**src/rtl/led_seq_ctrl.sv**
```systemverilog
// LED pattern controller: conditions two pushbuttons, holds mode/speed, and steps
// a one-hot LED position on a configurable period (bounce or rotate pattern).
module led_seq_ctrl #(
  parameter int TICK_CYCLES_1S  = 125_000_000,
  parameter int SLOW_MULT       = 3,
  parameter int DEBOUNCE_CYCLES = 1_250_000
) (
  input  logic       clk,
  input  logic       rst,
  input  logic       btn0,
  input  logic       btn1,
  output logic [3:0] leds,
  output logic       mode,
  output logic       speed,
  output logic       step_tick
);

  localparam int SLOW_CYCLES = SLOW_MULT * TICK_CYCLES_1S;
  localparam int CW = $clog2(SLOW_CYCLES);
  localparam int DW = $clog2(DEBOUNCE_CYCLES + 1);
  localparam logic [CW-1:0] FAST_LAST = CW'(TICK_CYCLES_1S - 1);
  localparam logic [CW-1:0] SLOW_LAST = CW'(SLOW_CYCLES - 1);
  localparam logic [DW-1:0] DB_LAST   = DW'(DEBOUNCE_CYCLES - 1);

  typedef enum logic [2:0] {
    POS_0 = 3'd0,
    POS_1 = 3'd1,
    POS_2 = 3'd2,
    POS_3 = 3'd3,
    POS_4 = 3'd4,
    POS_5 = 3'd5
  } pos_t;

  // Button conditioning; bit 0 is btn0 (mode), bit 1 is btn1 (speed).
  logic [1:0]    btn_raw;
  logic [1:0]    sync1;
  logic [1:0]    sync2;
  logic [1:0]    deb;
  logic [1:0]    deb_q;
  logic [1:0]    press;
  logic [DW-1:0] db_cnt [2];

  assign btn_raw = {btn1, btn0};

  always_ff @(posedge clk) begin
    if (rst) begin
      sync1 <= '0;
      sync2 <= '0;
      deb   <= '0;
      deb_q <= '0;
      for (int i = 0; i < 2; i++) db_cnt[i] <= '0;
    end else begin
      sync1 <= btn_raw;
      sync2 <= sync1;
      deb_q <= deb;
      for (int i = 0; i < 2; i++) begin
        if (sync2[i] == deb[i]) begin
          db_cnt[i] <= '0;
        end else if (db_cnt[i] == DB_LAST) begin
          deb[i]    <= sync2[i];
          db_cnt[i] <= '0;
        end else begin
          db_cnt[i] <= db_cnt[i] + DW'(1);
        end
      end
    end
  end

  assign press = deb & ~deb_q;

  // Step timer and position state.
  pos_t          pos;
  pos_t          pos_nxt;
  logic [CW-1:0] cnt;
  logic [CW-1:0] cnt_nxt;
  logic [CW-1:0] cnt_last;
  logic          mode_nxt;
  logic          speed_nxt;
  logic [3:0]    leds_nxt;

  always_ff @(posedge clk) begin
    if (rst) begin
      pos   <= POS_0;
      cnt   <= '0;
      mode  <= 1'b0;
      speed <= 1'b0;
      leds  <= 4'b0001;
    end else begin
      pos   <= pos_nxt;
      cnt   <= cnt_nxt;
      mode  <= mode_nxt;
      speed <= speed_nxt;
      leds  <= leds_nxt;
    end
  end

  always_comb begin
    cnt_last  = speed ? SLOW_LAST : FAST_LAST;
    pos_nxt   = pos;
    cnt_nxt   = cnt + CW'(1);
    mode_nxt  = mode;
    speed_nxt = speed;
    step_tick = 1'b0;
    leds_nxt  = 4'b0001;
    // A press restarts the period and takes priority over a terminal count.
    if (press[0] || press[1]) begin
      cnt_nxt = '0;
      if (press[0]) begin
        mode_nxt = ~mode;
        pos_nxt  = POS_0;
      end
      if (press[1]) speed_nxt = ~speed;
    end else if (cnt == cnt_last) begin
      cnt_nxt   = '0;
      step_tick = ~rst;
      case (pos)
        POS_0:   pos_nxt = POS_1;
        POS_1:   pos_nxt = POS_2;
        POS_2:   pos_nxt = POS_3;
        POS_3:   pos_nxt = mode ? POS_0 : POS_4;
        POS_4:   pos_nxt = POS_5;
        default: pos_nxt = POS_0;
      endcase
    end
    case (pos_nxt)
      POS_0:   leds_nxt = 4'b0001;
      POS_1:   leds_nxt = 4'b0010;
      POS_2:   leds_nxt = 4'b0100;
      POS_3:   leds_nxt = 4'b1000;
      POS_4:   leds_nxt = 4'b0100;
      POS_5:   leds_nxt = 4'b0010;
      default: leds_nxt = 4'b0001;
    endcase
  end

endmodule

```
**config.mk**
```make
export PLATFORM = ihp-sg13g2
export DESIGN_NAME = led_seq_ctrl
export DESIGN_NICKNAME = d
export VERILOG_FILES = /design/src/rtl/led_seq_ctrl.sv
export SDC_FILE = /design/constraint.sdc
export NUM_CORES = 1
export LEC_CHECK = 0
export BUFFER_PORTS_ARGS = -buffer_cell sg13g2_buf_2
export CAP_MARGIN = 20
export CORE_AREA = 30 30 154 219
export DETAILED_ROUTE_END_ITERATION = 12
export DIE_AREA = 0 0 184 249
export HOLD_SLACK_MARGIN = 0.03
export PLACE_DENSITY = 0.6
export SETUP_SLACK_MARGIN = 0.15
export SKIP_LAST_GASP = 1
export SLEW_MARGIN = 10
export SYNTH_ARGS = -nofsm -noshare
export SYNTH_HDL_FRONTEND = slang
export SYNTH_SLANG_ARGS = --single-unit
```
**constraint.sdc**
```tcl
create_clock -name clk -period 1.9 [get_ports clk]
set_clock_uncertainty 0.05 [all_clocks]
set_input_delay 0.095 -clock clk [delete_from_list [all_inputs] [get_ports clk]]
set_output_delay 0.095 -clock clk [all_outputs]
set_load 0.1 [all_outputs]
```
## Yosys cells after proc, flatten, opt, wreduce, memory -nomap -nowiden

Memories as Yosys holds them, arrays and structs flattened.
Cells that the tools add are included.

- Register bits: 46
- Memory bits (writable): 42
- Bits of input ports: 4
- Memories kept: 1

- Add/subtract/negate cells: 3
- Equal/unequal tests: 14
- Muxes and demuxes: 39
- Bitwise logic cells: 13
- Reduce and logical (&&, ||, !) cells: 9

Memory list:

| name | depth | bits a word | read ports | clocked after Yosys merged registers in | write ports | line | source |
|---|---|---|---|---|---|---|---|
| db_cnt | 2 | 21 | 2 | 0 | 2 | 41 | `logic [DW-1:0] db_cnt [2];` |

Operator list:

| operator | number |
|---|---|
| 21-bit 2-to-1 mux | 6 |
| 21-bit by 1-bit adder with 21-bit output (second input constant) | 2 |
| 21-bit equality test (second input constant) | 2 |
| 29-bit by 1-bit adder with 29-bit output (second input constant) | 1 |
| 29-bit equality test | 1 |
| 29-bit 2-to-1 mux | 1 |
| 1-bit 2-to-1 mux | 26 |
| 3-bit case mux with 5 select lines | 1 |
| 3-bit by 2-bit equality test with 1-bit output (second input constant) | 4 |
| 3-bit 2-to-1 mux | 4 |
| 4-bit case mux with 3 select lines | 1 |
| 3-bit equality test (second input constant) | 3 |
| 2-bit AND reduction | 4 |
| 3-bit by 1-bit equality test with 1-bit output (second input constant) | 2 |
| 1-bit bitwise OR | 6 |
| 1-bit NOT | 5 |
| 2-bit OR reduction | 2 |
| 3-bit zero test | 1 |
| 3-bit OR reduction | 1 |
| 2-bit bitwise AND | 1 |
| 1-bit equality test | 2 |
| 2-bit NOT | 1 |
| 1-bit logical OR | 1 |

## Longest topological paths before layout

- Word-level depth: 7
- Depth in mapped cells: 10

## Worst setup path after synthesis

OpenSTA, ideal clock, no wires.

- Path type: flip-flop to output port
- Start: register speed
- End: output step_tick
- Data arrival time: 1.755 ns
- Data required time: 1.755 ns
- Setup slack: 0.000 ns
- Stages on the path, launching flop included: 7
- Path buffers: 1
- Path through: dfrbpq_1 and3_1 a22oi_1 or4_1 buf_1 or2_1 nor2_1

- Word-level cells in the longest chain between the ends: 4

Ends and longest elaborated chain:

| item | line | source |
|---|---|---|
| start, declared | 14 | `output logic speed,` |
| start signal, assigned | 92 | `speed <= speed_nxt;` |
| 29-bit 2-to-1 mux | 98 | `cnt_last = speed ? SLOW_LAST : FAST_LAST;` |
| 29-bit equality test | 113 | `end else if (cnt == cnt_last) begin` |
| 1-bit 2-to-1 mux | 113 |  |
| 1-bit 2-to-1 mux | 106 | `if (press[0] \|\| press[1]) begin` |
| end, declared | 15 | `output logic step_tick` |

No other way between the ends.

## Final worst setup path

- Start: register cnt[0]
- End: register cnt[24]

- Word-level cells in the longest chain between the ends: 2

Ends and longest elaborated chain:

| item | line | source |
|---|---|---|
| start, declared | 74 | `logic [CW-1:0] cnt;` |
| start signal, assigned | 90 | `cnt <= cnt_nxt;` |
| branches (longest 2 deep; another with 29-bit by 1-bit adder with 29-bit output) | n/a |  |

Parallel ways; which one is timed is not known.
A chain may end at the register's enable or synchronous reset.

==> run_results.csv <==
group,metric,value,unit
clock_tree,ctsHtreeMaxLevel,4,
timing,drv_fanout,1,
routing,drc_errors,0,
routing,drt-initial-drc-count,138,
grt,grtUsageTotal,0.0355,
place,port_buffers,10,
logic_synthesis,syn_area,7930,sq um
logic_synthesis,syn_inst,452,
layout,synthToLayoutAreaGrowth,18.9,%
timing,tightest_slew,260,ps
worst_setup_path,path_max_fanout,7,
timing,tns,0,ps
floorplanning,die_h,249,um
worst_setup_path,start_kind,"flip-flop",
timing,min_period_over_period,0.869,
timing,hold_viol_final,0,
worst_setup_path,cp-end-kind,"flip-flop",
logic_synthesis,synth_cell_types,33,
routing,ant_nets,0,
routing,vias_per_cell,5.29,
logic_synthesis,synth.avg_cell_area,17.5,sq um
routing,vias,3011,
power,power.density,469,nW/um^2
worst_setup_path,crit_arrival,1780,ps
floorplanning,nWellTaps,0,
power,p_total,4.42,mW
status,violations,"max-fanout violations",
logic_synthesis,ys_ff_latch,88,
clock_tree,clock_latency,300,ps
power,peakVddDrop,6.30,mV
routing,wl_per_cell,19.1,um
floorplanning,die_area,45800,sq um
place,dp_hpwl,8360,um
layout,final_cell_count_no_fill,569,
layout,final_nets,567,
worst_setup_path,crit_required,2030,ps
floorplanning,start_util,0.347,
floorplanning,io_pins,11,
run,cap_violations,0,
floorplanning,dieWidth,184,um
power,p_leak,874,nW
place,place_congestion,0.478,
layout,antenna_cells,0,
grt,antenna_found_initial,0,
grt,grt_pass1_vias,3106,
routing,first_pass_iters,4,
floorplanning,rows,49,
timing,fmax,0.605,GHz
clock_tree,cts_buffer_depth,2,
worst_setup_path,path_class,"reg -> reg",
status,status,"finished with violations",
worst_hold_path,hold_path_startpoint,"sync1[1]",
worst_setup_path,reg2reg_setup_slack,250,ps
timing,period_needed,1650,ps
timing,grt_setup_unrepaired,"no",
clock_tree,clk_pin_slew,30,ps
clock_tree,numCtsBuffers,17,
place,dp_cells,539,
worst_setup_path,r2r_end,"cnt[24]",
routing,wl,10900,um
timing,max-slew-margin-rel,0.896,
worst_hold_path,min_path_type,"reg -> reg",
grt,grt_pass1_wl,18600,um
timing,drv_slew,0,
layout,drive_gt1_frac,0.0633,
clock_tree,clock_sinks,88,
worst_setup_path,reg2reg_depth,8,
floorplanning,core-area,22800,sq um
worst_hold_path,min_to,"sync2[1]",
logic_synthesis,ys_seq_area_frac,0.544,
logic_synthesis,yosys_warnings,1,
clock_tree,cts-root-buf,"buf_8",
grt,grt_max_degree,17,
grt,overflow,0,
timing,setup_viol,0,
worst_setup_path,crit-reg2reg-launch,"cnt[0]",
worst_hold_path,min_path_cells,1,
clock_tree,cts_tree,"built",
-- cell usage after synthesis, drive strengths merged --
cell type	count	area share
dfrbpq	88	0.54
nor2	86	0.079
nand2	39	0.036
xor2	38	0.070
xnor2	33	0.060
buf	23	0.028
nand4	19	0.026
nand3	17	0.019
and2	15	0.017
inv	14	0.0096
nor2b	12	0.014
nor4	12	0.018
nand2b	9	0.010
and3	7	0.011
nor3	7	0.0089
and4	6	0.011
or2	6	0.0069
o21ai	5	0.0057
or4	5	0.0092
a21oi	4	0.0046
a22oi	2	0.0027
a21o	1	0.0016
a221oi	1	0.0018
mux2	1	0.0023
nand3b	1	0.0016
tiehi	1	0.00092
-- worst max-delay path by stage --
stage / start / slack (ps) / end
global placement: cnt[0] / 320 / cnt[24]
detailed placement: db_cnt[1][3] / 250 / db_cnt[1][20]
floorplan: speed / 210 / cnt[1]
finish: cnt[0] / 250 / cnt[24]
CTS: speed / 170 / step_tick
global route: cnt[1] / 150 / cnt[24]
-- cell usage in the layout (no fill, tap or decap) --
cell type      netlist  final
a21oi_1              4      4
and4_1               6      5
dfrbpq_1            88     88
nor2b_1             12     12
nand2_1             39     39
mux2_1               1      1
nand3b_1             1      1
nand3_1             17     17
tiehi                1     88
nand4_1             19     19
buf_8                3      1
and3_1               7      7
nand2b_1             9      9
a22oi_1              2      2
buf_2                1      9
inv_1               14     22
dlygate4sd3_1        0      4
and2_2               1      1
nor3_2               1      1
and4_2               0      1
buf_4                1      1
nor4_2               1      4
a21o_1               1      1
buf_1               18     14
nor3_1               6      6
xnor2_1             33     33
nor2_1              85     84
xor2_1              38     38
buf_16               0     16
o21ai_1              5      5
a221oi_1             1      1
nor4_1              11      8
nor2_2               1      2
and2_1              14     14
or2_1                6      6
or4_1                5      5
-- through the flow --
step | utilization | cell area, sq um | worst slack [ps] | hold WS (ps)
after global routing | 0.413 | 9430 | 154 | 216
after detailed placement | 0.373 | 8520 | 250 | 203
after floorplan | - | 8560 | 213 | 135
final | 0.413 | 9430 | 248 | 209
after CTS | 0.411 | 9380 | 166 | 211
after global placement | 0.373 | 8520 | 322 | 201
-- what timing repair did --
| action | CTS | global route |
|---|---|---|
| endpoints found under the hold margin | 6 | 0 |
| setup buffers | 0 | 1 |
| setup endpoints to repair | 0 | 3 |
| hold buffers | 4 | 0 |
| resized for setup | 0 | 5 |
-- cells by family after synthesis --
logic type	count (synthesis)	share of synthesized area
muxes	1	0.00229
buffers and inverters	37	0.0380
xor gates and xnor gates	71	0.130
and+or+nand+nor	241	0.268
other	1	0.000916
DFF	88	0.544
AOI/OAI and AO/OA	13	0.0165
-- where the power goes --
part | switching (mW) | internal, mW
Clock | 0.572 | 1.27
Sequential | 0.00619 | 2.52
Combinational | 0.0377 | 0.0148
-- layer usage --
metal / up-vias / share of wire / routed length [um] / GRT usage
Metal4: 0 / 0.025 / 269 / 0
Metal2: 1274 / 0.61 / 6640 / 0.0996
Metal3: 42 / 0.37 / 3980 / 0.0478
Metal5: - / 0 / 0 / 0
Metal1: 1695 / - / - / -
-- flip-flops by register name, summed over array words and instances, names as in the netlist, 2 cells and up --
signal,flops
cnt,29
db_cnt,42
deb,2
deb_q,2
leds,4
pos,3
sync1,2
sync2,2
-- worst max-delay path: stages (launching register included) --
cell and delay, ps:
dfrbpq_1 230, nand4_1 180, buf_1 130, nor4_2 200, and4_2 260, and2_2 160, nand4_1 140, xor2_1 140
nor2_2 50
-- area by class of cell --
cell class / count / area, sq um
repair buffers: 28 / 263
flip-flops and latches: 88 / 4310
tie cells: 88 / 639
clock inverters: 8 / 43.5
clock buffers: 17 / 749
inverters: 14 / 76.2
fillers: 1417 / 13400
multi-input cells: 326 / 3350
No activity file was read; power rests on OpenSTA's default activity.
